`config.mk`:
```
export PLATFORM = ihp-sg13g2
export DESIGN_NAME = aes_test_sequencer
export DESIGN_NICKNAME = d
export VERILOG_FILES = /design/src/rtl/aes_test_sequencer.sv
export SDC_FILE = /design/constraint.sdc
export NUM_CORES = 1
export LEC_CHECK = 0
export BUFFER_PORTS_ARGS = -buffer_cell sg13g2_buf_2
export CAP_MARGIN = 20
export CORE_ASPECT_RATIO = 1.75
export CORE_UTILIZATION = 36
export DETAILED_ROUTE_END_ITERATION = 10
export PLACE_DENSITY = 0.6
export SLEW_MARGIN = 0
export SYNTH_ARGS = -nofsm -noshare
export SYNTH_HDL_FRONTEND = slang
export SYNTH_SLANG_ARGS = --single-unit
```
`constraint.sdc`:
```
create_clock -name clk -period 3.2 [get_ports clk]
set_input_delay 0.8 -clock clk [delete_from_list [all_inputs] [get_ports clk]]
set_output_delay 0.8 -clock clk [all_outputs]
set_load 0.01 [all_outputs]
```
`src/rtl/aes_test_sequencer.sv`:
```
// Run controller for the AES verification platform: decodes UART command bytes,
// drives work/enc, bounds test campaigns and aborts stalled runs.
module aes_test_sequencer #(
    parameter int CLK_FREQ    = 50_000_000,
    parameter int TIMEOUT_CYC = 5_000_000
) (
    input  logic        clk,
    input  logic        rst_n,
    input  logic [7:0]  rx_data,
    input  logic        rx_valid,
    input  logic        vec_done,
    output logic        work,
    output logic        enc,
    output logic [31:0] limit,
    output logic [31:0] run_cnt,
    output logic        done,
    output logic        stalled,
    output logic        err_cmd
);

    if (TIMEOUT_CYC < 2 || CLK_FREQ < 1) begin : g_param_check
        $error("aes_test_sequencer: TIMEOUT_CYC must be >= 2");
    end

    localparam logic [7:0]  CMD_S   = 8'h53;
    localparam logic [7:0]  CMD_E   = 8'h45;
    localparam logic [7:0]  CMD_D   = 8'h44;
    localparam logic [7:0]  CMD_N   = 8'h4E;
    localparam logic [7:0]  CMD_P   = 8'h50;
    localparam logic [31:0] WD_LAST = 32'(TIMEOUT_CYC - 1);

    typedef enum logic [2:0] {
        IDLE,
        RUN,
        LD3,
        LD2,
        LD1,
        LD0
    } state_t;

    state_t      state, state_n;
    logic [31:0] wd, wd_n;
    logic [23:0] shadow, shadow_n;
    logic        work_n, enc_n, done_n, stalled_n, err_n;
    logic [31:0] limit_n, cnt_n;

    logic        is_s, is_e, is_d, is_n, is_p;
    logic [31:0] cnt_inc;
    logic        hit;
    logic        wd_last;

    assign is_s = (rx_data == CMD_S);
    assign is_e = (rx_data == CMD_E);
    assign is_d = (rx_data == CMD_D);
    assign is_n = (rx_data == CMD_N);
    assign is_p = (rx_data == CMD_P);

    assign cnt_inc = (run_cnt == 32'hFFFF_FFFF) ? run_cnt : run_cnt + 32'd1;
    // 33-bit compare so a saturated count never matches a wrapped limit
    assign hit     = (limit != 32'd0) &&
                     (({1'b0, run_cnt} + 33'd1) == {1'b0, limit});
    assign wd_last = (wd == WD_LAST);

    always_comb begin
        state_n   = state;
        wd_n      = wd;
        shadow_n  = shadow;
        work_n    = work;
        enc_n     = enc;
        limit_n   = limit;
        cnt_n     = run_cnt;
        done_n    = 1'b0;
        stalled_n = stalled;
        err_n     = 1'b0;
        unique case (state)
            IDLE: begin
                wd_n = 32'd0;
                if (rx_valid) begin
                    unique case (1'b1)
                        is_s: begin
                            cnt_n     = 32'd0;
                            stalled_n = 1'b0;
                            work_n    = 1'b1;
                            state_n   = RUN;
                        end
                        is_e:    enc_n   = 1'b1;
                        is_d:    enc_n   = 1'b0;
                        is_n:    state_n = LD3;
                        is_p:    ;
                        default: err_n   = 1'b1;
                    endcase
                end
            end
            RUN: begin
                wd_n = wd + 32'd1;
                if (vec_done) begin
                    cnt_n = cnt_inc;
                    wd_n  = 32'd0;
                end
                if (vec_done && hit) begin
                    work_n  = 1'b0;
                    done_n  = 1'b1;
                    state_n = IDLE;
                end else begin
                    if (rx_valid) begin
                        unique case (1'b1)
                            is_p: begin
                                work_n  = 1'b0;
                                state_n = IDLE;
                            end
                            is_s: begin
                                cnt_n = 32'd0;
                                wd_n  = 32'd0;
                            end
                            default: err_n = 1'b1;
                        endcase
                    end
                    // a progress pulse or stop/restart byte rescues the run
                    if (!vec_done && wd_last &&
                        !(rx_valid && (is_p || is_s))) begin
                        work_n    = 1'b0;
                        stalled_n = 1'b1;
                        state_n   = IDLE;
                    end
                end
            end
            LD3, LD2, LD1, LD0: begin
                wd_n = wd + 32'd1;
                if (rx_valid) begin
                    shadow_n = {shadow[15:0], rx_data};
                    wd_n     = 32'd0;
                    unique case (state)
                        LD3:     state_n = LD2;
                        LD2:     state_n = LD1;
                        LD1:     state_n = LD0;
                        default: begin
                            limit_n = {shadow, rx_data};
                            state_n = IDLE;
                        end
                    endcase
                end else if (wd_last) begin
                    err_n   = 1'b1;
                    state_n = IDLE;
                end
            end
            default: begin
                work_n  = 1'b0;
                state_n = IDLE;
            end
        endcase
    end

    always_ff @(posedge clk or negedge rst_n) begin
        if (!rst_n) begin
            state   <= IDLE;
            wd      <= 32'd0;
            shadow  <= 24'd0;
            work    <= 1'b0;
            enc     <= 1'b1;
            limit   <= 32'd0;
            run_cnt <= 32'd0;
            done    <= 1'b0;
            stalled <= 1'b0;
            err_cmd <= 1'b0;
        end else begin
            state   <= state_n;
            wd      <= wd_n;
            shadow  <= shadow_n;
            work    <= work_n;
            enc     <= enc_n;
            limit   <= limit_n;
            run_cnt <= cnt_n;
            done    <= done_n;
            stalled <= stalled_n;
            err_cmd <= err_n;
        end
    end

endmodule

```
==> metrics.md, run 1 <==
| Metric | Value |
|---|---|
| Yosys warning count | 1 |
| P_int | 4.27 mW |
| Nets | 981 |
| Largest family of logic cells by synthesized area | simple AND/OR/NAND/NOR gates |
| Fraction of final layout cells sized beyond drive strength 1 | 16.2% |
| Compound-Gate Fraction of Synth Area | 8.69% |
| Slew Viols, Final | 0 |
| Largest net degree at the start of global routing | 17 |
| DP Area | 14500 um2 |
| Arrival @ worst endpoint | 2.99 ns |
| Starting DRT DRC Count | 464 |
| Yosys cell types | 32 |
| Peak supply drop | 3390 uV |
| Worst R2R Start | run_cnt[1] |
| Min-Delay Path Class | register to register |
| Total global routing overflow | 0 |
| Sink Count | 128 |
| Violated checks | fanout limit |
| Layout area overhead | 14.6% |
| Per-cell routed wire length | 34.6 um |
| Fmax | 0.362 GHz |
| Logic pwr share | 19.0% |
| Post-Syn Instances | 833 |
| Reg2Reg Depth | 10 |
| CTS tree | built |
| Critical Path RT | 3.43 ns |
| Crit-path max FO | 8 |
| Die width | 184 um |
| Final setup violation count | 0 |
| Synth Register Bits | 128 |
| Switching Power | 1.44 mW |
| Seq/Total Area, Yosys | 44.8% |
| Worst Skew | 0.0137 ns |
| Final Hold Violating Endpoints | 0 |
| Clock latency on the worst-skew pair | 0.37 ns |
| Crit. Startpoint | run_cnt[1] |
| DRC violations left | 0 |
| Die height | 296 um |
| First-pass GRT wire length | 50000 um |
| Post-CTS Resized | 0 |
| Worst hold stages | 2 |
| Max-fanout violation count | 1 |
| Flop pwr share | 44.5% |
| RD Place Congestion | 0.493 |
| Clock slew at reported path FFs | 0.03 ns |
| Critical Path Start Type | register |
| Full die area | 54500 um2 |
| Cell Pwr Density | 356 nW/um2 |
| Initial antenna violation count | 0 |
| Commonest non-fill, non-tap cell in the layout | dfrbpq_1 |
| Tmin final | 2.76 ns |
| Status | finished with violations |
| Worst Setup EP | run_cnt[24] |
| Actual slew at the worst max-slew pin | 0.465 ns |
| Fraction of synthesized cell area in xor and xnor cells | 6.53% |
| TritonCTS Buffers | 49 |
| Crit end category | register |
| Max Cap Viol | 0 |
| Fin util | 41.9% |
| Tot Pwr | 5.71 mW |
| Tapcells | 0 |
| Via count | 6830 |
| Fin crit share | 86.2% |
| Metal3 WL | 12100 um |
| Pre-Repair DR Iteration Count | 5 |
| Post-synthesis simple-gate area fraction | 25.4% |
| Port-buffer cells | 80 |
| Floorplan row count | 68 |
| Ports | 81 |
| Syn Nets | 845 |
| Root Driver | buf_8 |
| Diodes inserted | 0 |
| Cell Area, Synth | 14000 um2 |
| Clock power share | 36.5% |
| FF-to-FF setup slack | 0.44 ns |
| Vias in the first global route | 6568 |
| Mux contribution to synthesized area | 7.39% |
| Leakage | 1480 nW |
| Wl on Metal2 | 18400 um |
| Switching Share | 25.2% |
| Core footprint | 38200 um2 |
| Clock Tree Buf Depth | 3 |
| Avg Cell Area, Syn | 16.8 um2 |
| Total GRT Usage | 8.28% |
| Relative slew slack | 81.4% |
| Antenna-violating nets left | 0 |
| DP Wirelength | 26800 um |
| Fin Setup TNS | 0 ns |
| Initial Util | 36.6% |
| Critical R2R Capture | run_cnt[24] |
| H-tree Lvls | 5 |
| WL final | 33500 um |
| Vias per cell | 7.06 |
| Commonest non-fill, non-tap cells in the layout | dfrbpq_1, buf_2, buf_1 |
| Wire length on Metal4 | 2950 um |
| RSZ-0062 raised after global routing | no |
| CTS Hold Bufs | 0 |
| WS Path Type | register to register |
| Setup Fix Bufs, Post-CTS | 0 |
| Fin area | 16000 um2 |
-- worst min-delay path by stage --
stage	start	end
6_report	shadow[16]	limit[24]
5_1_grt	shadow[13]	limit[21]
4_1_cts	shadow[16]	limit[24]
3_5_place_dp	shadow[16]	limit[24]
3_3_place_gp	shadow[16]	limit[24]
2_1_floorplan	enc	enc
-- cell usage after synthesis (all sizes together) --
cell type / count / area (um2)
a221oi: 26 / 377
and3: 18 / 229
buf: 82 / 853
or4: 5 / 72.6
inv: 28 / 152
mux2: 57 / 1030
nand2b: 13 / 118
or3: 5 / 63.5
nand2: 54 / 392
nor2b: 5 / 45.4
nor2: 78 / 570
and4: 18 / 261
nand4: 25 / 272
o21ai: 42 / 381
xnor2: 32 / 464
or2: 6 / 54.4
a21oi: 25 / 227
nand3b: 4 / 50.8
xor2: 31 / 450
and2: 26 / 236
a22oi: 12 / 130
a21o: 8 / 102
nand3: 32 / 290
nor3: 42 / 439
dfrbpq: 128 / 6270
nor4: 31 / 468
-- worst max-delay path, stage by stage (launching register included) --
cell and delay [ns]:
dfrbpq_1 0.23, buf_1 0.15, and4_1 0.25, and4_1 0.28
and4_1 0.29, mux2_1 0.20, or4_1 0.26, nor4_2 0.34
nor2_2 0.21, buf_1 0.24, nor4_2 0.16
-- metrics by stage --
| step | std cells | hold slack [ns] | setup WS (ns) |
|---|---|---|---|
| finish | 967 | 0.296 | 0.441 |
| global route | 967 | 0.314 | 0.299 |
| CTS | 967 | 0.291 | 0.496 |
| detailed placement | 918 | 0.293 | 0.515 |
| global placement | 918 | 0.292 | 0.619 |
| floorplan | 833 | 0.263 | 0.909 |
-- flip-flops by register name (all words and copies together) (netlist names) --
signal	flops
err_cmd	1
limit	32
run_cnt	32
enc	1
wd	32
done	1
state	3
stalled	1
shadow	24
work	1
-- cells by family (layout without fill, tap and decap cells) --
kind of cell / count (synthesis) / after routing
buf+inv: 110 / 244
mux: 57 / 57
compound gates: 113 / 113
xor+xnor: 63 / 63
flops: 128 / 128
simple gates: 362 / 362
-- metal layers --
layer	vias up	global-route usage (%)	part of all wire (%)
Metal2	3166	23.1	55
Metal5	-	0	0.066
Metal4	2	1.08	8.8
Metal3	340	10.3	36
Metal1	3322	-	-
-- power groups by stage --
| stage | Combinational, mW | Clock, mW | Sequential (mW) |
|---|---|---|---|
| floorplan | 0.857 | 0 | 2.48 |
| global placement | 1.08 | 0 | 2.55 |
| detailed placement | 1.08 | 0 | 2.56 |
| CTS | 1.08 | 2.10 | 2.54 |
| global route | 1.20 | 2.18 | 2.57 |
| finish | 1.08 | 2.08 | 2.54 |
-- cell type report --
cell class	instances	area [um2]
clock buffers	49	1500
fillers	2326	22200
inverters	28	152
multi-input cells	595	6730
flip-flops and latches	128	6270
repair buffers	167	1390
Note: power is estimated with default switching activity, not from simulation.
==> run 2: changes to the inputs <==
--- a/config.mk
+++ b/config.mk
@@ -5,6 +5,7 @@
 export SDC_FILE = /design/constraint.sdc
 export NUM_CORES = 1
 export LEC_CHECK = 0
+export ABC_AREA = 1
 export BUFFER_PORTS_ARGS = -buffer_cell sg13g2_buf_2
 export CAP_MARGIN = 20
 export CORE_ASPECT_RATIO = 1.75
==> metrics.md, run 2 <==
| Metric | Value |
|---|---|
| Worst Skew | 0.0121 ns (was 0.0137 ns) |
| Tot Pwr | 6.95 mW (was 5.71 mW) |
| Yosys cell types | 31 (was 32) |
| Syn Nets | 869 (was 845) |
| DP Area | 13500 um2 (was 14500 um2) |
| Predominant post-synthesis flop cell | dfrbpq_1 (unchanged) |
| Flop pwr share | 46.4% (was 44.5%) |
| P_int | 5.05 mW (was 4.27 mW) |
| Die width | 176 um (was 184 um) |
| WS Path Type | register to register (unchanged) |
| Yosys warning count | 1 (unchanged) |
| Tapcells | 0 (unchanged) |
| Crit-path max FO | 6 (was 8) |
| Switching Share | 27.3% (was 25.2%) |
| Pre-Repair DR Iteration Count | 4 (was 5) |
| Die height | 282 um (was 296 um) |
| Avg Cell Area, Syn | 14.6 um2 (was 16.8 um2) |
| Core footprint | 34000 um2 (was 38200 um2) |
| Switching Power | 1.90 mW (was 1.44 mW) |
| Commonest non-fill, non-tap cells in the layout | nand2_1, dfrbpq_1, inv_1 (was dfrbpq_1, buf_2, buf_1) |
| Register area | 6280 um2 (was 6270 um2) |
| Relative slew slack | 80.9% (was 81.4%) |
| Commonest non-fill, non-tap cell in the layout | nand2_1 (was dfrbpq_1) |
| Tmin final | 3.15 ns (was 2.76 ns) |
| Violated checks | fanout limit (unchanged) |
| First-pass GRT wire length | 41500 um (was 50000 um) |
| Slew Viols, Final | 0 (unchanged) |
| Per-cell routed wire length | 25.3 um (was 34.6 um) |
| Vias in the first global route | 6144 (was 6568) |
| Worst setup margin | 0.0545 ns (was 0.441 ns) |
| Leakage | 1250 nW (was 1480 nW) |
| Yosys top cell area share | 50.1% (was 44.8%) |
| FF-to-FF setup slack | 0.05 ns (was 0.44 ns) |
| Full die area | 49500 um2 (was 54500 um2) |
| Port-buffer cells | 80 (unchanged) |
| Hold_sp | shadow[7] (was shadow[16]) |
| Worst R2R Start | run_cnt[1] (unchanged) |
| H-tree Lvls | 5 (unchanged) |
| Root Driver | buf_8 (unchanged) |
| CTS tree | built (unchanged) |
| Cell Pwr Density | 454 nW/um2 (was 356 nW/um2) |
| Cell Area, Synth | 12500 um2 (was 14000 um2) |
| Nets | 1069 (was 981) |
| Vias per cell | 5.93 (was 7.06) |
| Biggest regs | limit: 32 flops, run_cnt: 32 flops, wd: 32 flops (unchanged) |
| DRC violations left | 0 (unchanged) |
| Crit. Startpoint | run_cnt[1] (unchanged) |
| Initial Util | 36.8% (was 36.6%) |
| Status | finished with violations (unchanged) |
| Antenna-violating nets left | 0 (unchanged) |
| Logic pwr share | 23.6% (was 19.0%) |
| Critical Path RT | 3.45 ns (was 3.43 ns) |
| Final Hold Violating Endpoints | 0 (unchanged) |
| Actual slew at the worst max-slew pin | 0.480 ns (was 0.465 ns) |
| Largest net degree at the start of global routing | 17 (unchanged) |
| Peak supply drop | 27700 uV (was 3390 uV) |
| RSZ-0062 raised after global routing | yes (was no) |
| Post-Syn Instances | 857 (was 833) |
| Top cells by area, synth | dfrbpq_1, nand2_1, inv_1, nand3_1, nor2_1 (was dfrbpq_1, mux2_1, nor2_1, xnor2_1, xor2_1) |
| Fmax | 0.318 GHz (was 0.362 GHz) |
| Critical Path Start Type | register (unchanged) |
| Sink Count | 128 (unchanged) |
| Clock latency on the worst-skew pair | 0.37 ns (about the same) |
| Fin crit share | 98.3% (was 86.2%) |
| Final setup violation count | 0 (unchanged) |
| Diodes inserted | 0 (unchanged) |
| Max Cap Viol | 0 (unchanged) |
| Total global routing overflow | 0 (unchanged) |
| Multi-input logic area | 5280 um2 (was 6730 um2) |
| Place WS | -0.104 ns (was 0.515 ns) |
| Area leader, netlist | dfrbpq_1 (unchanged) |
| Fin area | 15300 um2 (was 16000 um2) |
| Fillers | 2088 (was 2326) |
| Max-fanout violation count | 1 (unchanged) |
| Min-Delay Path Class | register to register (unchanged) |
| Floorplan row count | 64 (was 68) |
| Seq/Total Area, Yosys | 50.1% (was 44.8%) |
| Clock power share | 30.0% (was 36.5%) |
| Crit end category | register (unchanged) |
| Most frequent cells after synthesis | nand2_1, dfrbpq_1, inv_1 (was dfrbpq_1, nor2_1, mux2_1) |
| Via count | 6261 (was 6830) |
| Fraction of final layout cells sized beyond drive strength 1 | 19.3% (was 16.2%) |
| RD Place Congestion | 0.489 (was 0.493) |
| WL final | 26600 um (was 33500 um) |
| Synth Register Bits | 128 (unchanged) |
| Layout area overhead | 22.4% (was 14.6%) |
| Most common cell in the netlist | nand2_1 (was dfrbpq_1) |
| Starting DRT DRC Count | 334 (was 464) |
| Arrival @ worst endpoint | 3.40 ns (was 2.99 ns) |
| Initial antenna violation count | 0 (unchanged) |
| Clock slew at reported path FFs | 0.02 ns (was 0.03 ns) |
| Clock Tree Buf Depth | 3 (unchanged) |
| Ports | 81 (unchanged) |
| TritonCTS Buffers | 49 (unchanged) |
| DP Wirelength | 20400 um (was 26800 um) |
| Total GRT Usage | 7.32% (was 8.28%) |
run 2: cell count changes after synthesis, moves of 19 or more:
cell,previous run,this run
inv_1,28,107
xor2_1,31,9
buf_4,20,1
nand2_1,54,211
and2_1,26,1
a22oi_1,12,32
mux2_1,57,6
nand3_1,32,62
a221oi_1,26,1
buf_1,48,28
run 2: final cells by class:
cell class / instances / area share (%)
flip-flops and latches: 128 / 41.0
multi-input cells: 581 / 34.4
repair buffers: 189 / 10.9
clock buffers: 49 / 9.82
inverters: 108 / 3.90
run 2: through the flow:
step           hold WS, ns  TNS (ns)  utilization (%)  std cells
6_report             0.288         0             45.0       1055
5_1_grt              0.292     -5.84             45.0       1055
4_1_cts              0.290         0             44.1       1036
3_5_place_dp         0.282     -2.58             39.6        984
3_3_place_gp         0.277     -1.57             39.6        982
2_1_floorplan        0.268         0                -        857
run 2: repair_timing:
item / CTS / global route
setup buffers: 3 / 19
hold buffers: 0 / 0
gates resized for setup: 0 / 30
setup endpoints to repair: 20 / 42
endpoints found under the hold margin: 0 / 0
pin swaps: 2 / 14
gates cloned: 0 / 0
run 2: final timing paths:
check,endpoint,cells past startpoint
worst max-delay path,run_cnt[24],25
max in group asynchronous,run_cnt[29],4
min in group asynchronous,limit[10],2
worst min-delay path,shadow[7],2
worst max register to register,run_cnt[24],25
worst min register to register,shadow[7],2
run 2: critical path, cell delays in order, from the launching register on:
cell      delay (ns)
dfrbpq_2        0.20
nand2_2         0.06
nor3_2          0.12
nand4_1         0.18
nor3_2          0.16
nand4_1         0.18
nor3_2          0.15
nand4_1         0.17
nor3_2          0.16
nand4_1         0.11
buf_2           0.11
nor3_2          0.15
nand3_1         0.11
buf_4           0.10
nor3_2          0.15
nand3_1         0.11
buf_2           0.11
nand2_2         0.05
xnor2_1         0.10
nor2_1          0.10
nand2_2         0.08
nand2_2         0.04
buf_8           0.10
buf_2           0.10
nand3_1         0.08
nand2_1         0.04
run 2: cells by family after synthesis:
logic type | count (synthesis) | synth area share, %
and+or+nand+nor | 454 | 30.2
buffers and inverters | 148 | 8.27
DFF | 128 | 50.1
AOI/OAI and AO/OA | 93 | 7.27
xor gates and xnor gates | 28 | 3.25
muxes | 6 | 0.870
run 2: power by group through the flow:
| stage | combinational, mW | sequential (mW) | clock [mW] |
|---|---|---|---|
| after floorplan | 1.04 | 3.19 | 0 |
| after global placement | 1.61 | 3.24 | 0 |
| after detailed placement | 1.63 | 3.24 | 0 |
| after CTS | 1.64 | 3.23 | 2.10 |
| after global routing | 1.86 | 3.28 | 2.19 |
| final | 1.64 | 3.22 | 2.09 |
run 2: routing by layer:
| metal | routed length, um | up-vias | track usage (%) |
|---|---|---|---|
| Metal5 | 0 | - | 0 |
| Metal3 | 10400 | 137 | 10.0 |
| Metal2 | 15600 | 2844 | 20.3 |
| Metal4 | 708 | 0 | 0 |
| Metal1 | - | 3280 | - |
==> run 3: changes to the inputs <==
--- a/config.mk
+++ b/config.mk
@@ -8,7 +8,7 @@
 export ABC_AREA = 1
 export BUFFER_PORTS_ARGS = -buffer_cell sg13g2_buf_2
 export CAP_MARGIN = 20
-export CORE_ASPECT_RATIO = 1.75
+export CORE_ASPECT_RATIO = 1.5
 export CORE_UTILIZATION = 36
 export DETAILED_ROUTE_END_ITERATION = 10
 export PLACE_DENSITY = 0.6
==> metrics.md, run 3 (same netlist as run 2, synthesis figures left out) <==
| Metric | Value |
|---|---|
| WS Path Type | register to register (unchanged) |
| Worst setup margin | 0.0493 ns (was 0.0545 ns) |
| Multi-input logic area | 5310 um2 (was 5280 um2) |
| Fillers | 2096 (was 2088) |
| Clock slew at reported path FFs | 0.02 ns (about the same) |
| Die width | 187 um (was 176 um) |
| CTS tree | built (unchanged) |
| Reg2Reg Depth | 24 (was 25) |
| Root Driver | buf_8 (unchanged) |
| Actual slew at the worst max-slew pin | 0.498 ns (was 0.480 ns) |
| Worst Skew | 0.0286 ns (was 0.0121 ns) |
| Tapcells | 0 (unchanged) |
| Largest net degree at the start of global routing | 17 (unchanged) |
| Final Hold Violating Endpoints | 0 (unchanged) |
| Arrival @ worst endpoint | 3.40 ns (about the same) |
| WL final | 26100 um (was 26600 um) |
| Slew Viols, Final | 0 (unchanged) |
| Commonest non-fill, non-tap cell in the layout | nand2_1 (unchanged) |
| Fraction of final layout cells sized beyond drive strength 1 | 19.9% (was 19.3%) |
| RSZ-0062 raised after global routing | yes (unchanged) |
| Peak supply drop | 6240 uV (was 27700 uV) |
| Crit. Startpoint | run_cnt[0] (was run_cnt[1]) |
| Tmin final | 3.15 ns (about the same) |
| Critical Path Start Type | register (unchanged) |
| FF-to-FF setup slack | 0.05 ns (about the same) |
| Status | finished with violations (unchanged) |
| Initial Util | 36.4% (was 36.8%) |
| RD Place Congestion | 0.496 (was 0.489) |
| Crit-path max FO | 4 (was 6) |
| Core footprint | 34400 um2 (was 34000 um2) |
| First-pass GRT wire length | 40200 um (was 41500 um) |
| Final setup violation count | 0 (unchanged) |
| Per-cell routed wire length | 24.3 um (was 25.3 um) |
| Clock Tree Buf Depth | 3 (unchanged) |
| Commonest non-fill, non-tap cells in the layout | nand2_1, dfrbpq_1, buf_1 (was nand2_1, dfrbpq_1, inv_1) |
| Fin area | 15600 um2 (was 15300 um2) |
| Worst R2R Start | run_cnt[0] (was run_cnt[1]) |
| Total GRT Usage | 7.05% (was 7.32%) |
| Max-fanout violation count | 1 (unchanged) |
| Biggest regs | limit: 32 flops, run_cnt: 32 flops, wd: 32 flops (unchanged) |
| DP Wirelength | 19900 um (was 20400 um) |
| Sink Count | 128 (unchanged) |
| H-tree Lvls | 5 (unchanged) |
| Ports | 81 (unchanged) |
| Register area | 6280 um2 (unchanged) |
| Initial antenna violation count | 0 (unchanged) |
| Clock latency on the worst-skew pair | 0.38 ns (was 0.37 ns) |
| Max Cap Viol | 0 (unchanged) |
| Port-buffer cells | 80 (unchanged) |
| Vias in the first global route | 6142 (was 6144) |
| Place WS | -0.0178 ns (was -0.104 ns) |
| DP Area | 13600 um2 (was 13500 um2) |
| Critical R2R Capture | run_cnt[23] (was run_cnt[24]) |
| Diodes inserted | 0 (unchanged) |
| DRC violations left | 0 (unchanged) |
| Worst Setup EP | run_cnt[23] (was run_cnt[24]) |
| Fin crit share | 98.5% (was 98.3%) |
| Antenna-violating nets left | 0 (unchanged) |
| Full die area | 49300 um2 (was 49500 um2) |
| Leakage | 1270 nW (was 1250 nW) |
| Fmax | 0.317 GHz (was 0.318 GHz) |
| Pre-Repair DR Iteration Count | 4 (unchanged) |
| Vias per cell | 5.82 (was 5.93) |
| Cell Pwr Density | 447 nW/um2 (was 454 nW/um2) |
| Via count | 6244 (was 6261) |
| Layout area overhead | 24.7% (was 22.4%) |
| Nets | 1087 (was 1069) |
| Total global routing overflow | 0 (unchanged) |
| Die height | 263 um (was 282 um) |
| Violated checks | fanout limit (unchanged) |
| Min-Delay Path Class | register to register (unchanged) |
| Hold_sp | work (was shadow[7]) |
| Relative slew slack | 80.1% (was 80.9%) |
| TritonCTS Buffers | 49 (unchanged) |
| Floorplan row count | 60 (was 64) |
| Crit end category | register (unchanged) |
| Starting DRT DRC Count | 345 (was 334) |
| Critical Path RT | 3.45 ns (about the same) |
## run 3: changes by cell type in the layout (fill, tap and decap cells not counted)
cell,delta
nand2_2,+5
nor3_2,+1
nand2_1,-5
nor4_2,+1
buf_16,+3
nor4_1,-1
nor3_1,-1
buf_1,+16
buf_2,+1
buf_8,+1
buf_4,-3
## run 3: area by class of cell
class | count | area share [%]
multi-input combinational | 581 | 34.1
timing repair buffer | 207 | 12.2
sequential | 128 | 40.2
inverter | 108 | 3.83
clock buffer | 49 | 9.64
## run 3: layer usage
metal / track usage [%] / vias up / wire [um]
Metal1: - / 3335 / -
Metal2: 18.9 / 2786 / 14800
Metal3: 10.2 / 121 / 10400
Metal4: 0.182 / 2 / 836
Metal5: 0 / - / 0
## run 3: metrics by stage
stage | std cells | power [mW] | TNS [ns] | hold WS [ns] | utilization, %
final | 1073 | 6.97 | 0 | 0.282 | 45.3
after global routing | 1073 | 7.35 | -6.95 | 0.253 | 45.3
after CTS | 1045 | 6.96 | 0 | 0.286 | 43.8
after detailed placement | 995 | 4.86 | -0.0799 | 0.279 | 39.4
after global placement | 995 | 4.84 | 0 | 0.277 | 39.4
after floorplan | 857 | 4.23 | 0 | 0.268 | -
## run 3: worst min path at each step
stage / endpoint / cells past startpoint / slack [ns]
floorplan: shadow[16] / 2 / 0.27
global placement: work / 2 / 0.28
detailed placement: work / 2 / 0.28
CTS: work / 2 / 0.29
global route: limit[11] / 2 / 0.25
finish: work / 2 / 0.28
## run 3: power breakdown
group          total (mW)  internal, mW  switching [mW]
Combinational        1.67         0.701           0.968
Sequential           3.22          2.90           0.320
Clock                2.08          1.48           0.603
Total                6.97          5.08            1.89
## run 3: what timing repair did
action	in CTS	in global routing
pin swaps	1	27
gates cloned	0	0
resized for setup	0	44
setup buffers	1	28
setup endpoints to repair	29	39
hold buffers	0	0
## run 3: critical path, stage by stage, from the launching register on
cell and delay, ns:
dfrbpq_2 0.21, nand2_2 0.07, nor3_2 0.13, nand4_1 0.19
nor3_2 0.14, nand4_1 0.16, nor3_2 0.13, nand4_1 0.11
buf_2 0.11, nor3_2 0.13, nand4_1 0.21, nor3_2 0.18
nand3_1 0.14, nor3_2 0.19, nand3_1 0.12, buf_2 0.12
nand2_2 0.04, xnor2_1 0.11, nor2_1 0.09, nand2_2 0.09
nand2_2 0.07, buf_8 0.10, buf_8 0.07, nand3_1 0.07
nand2_1 0.04
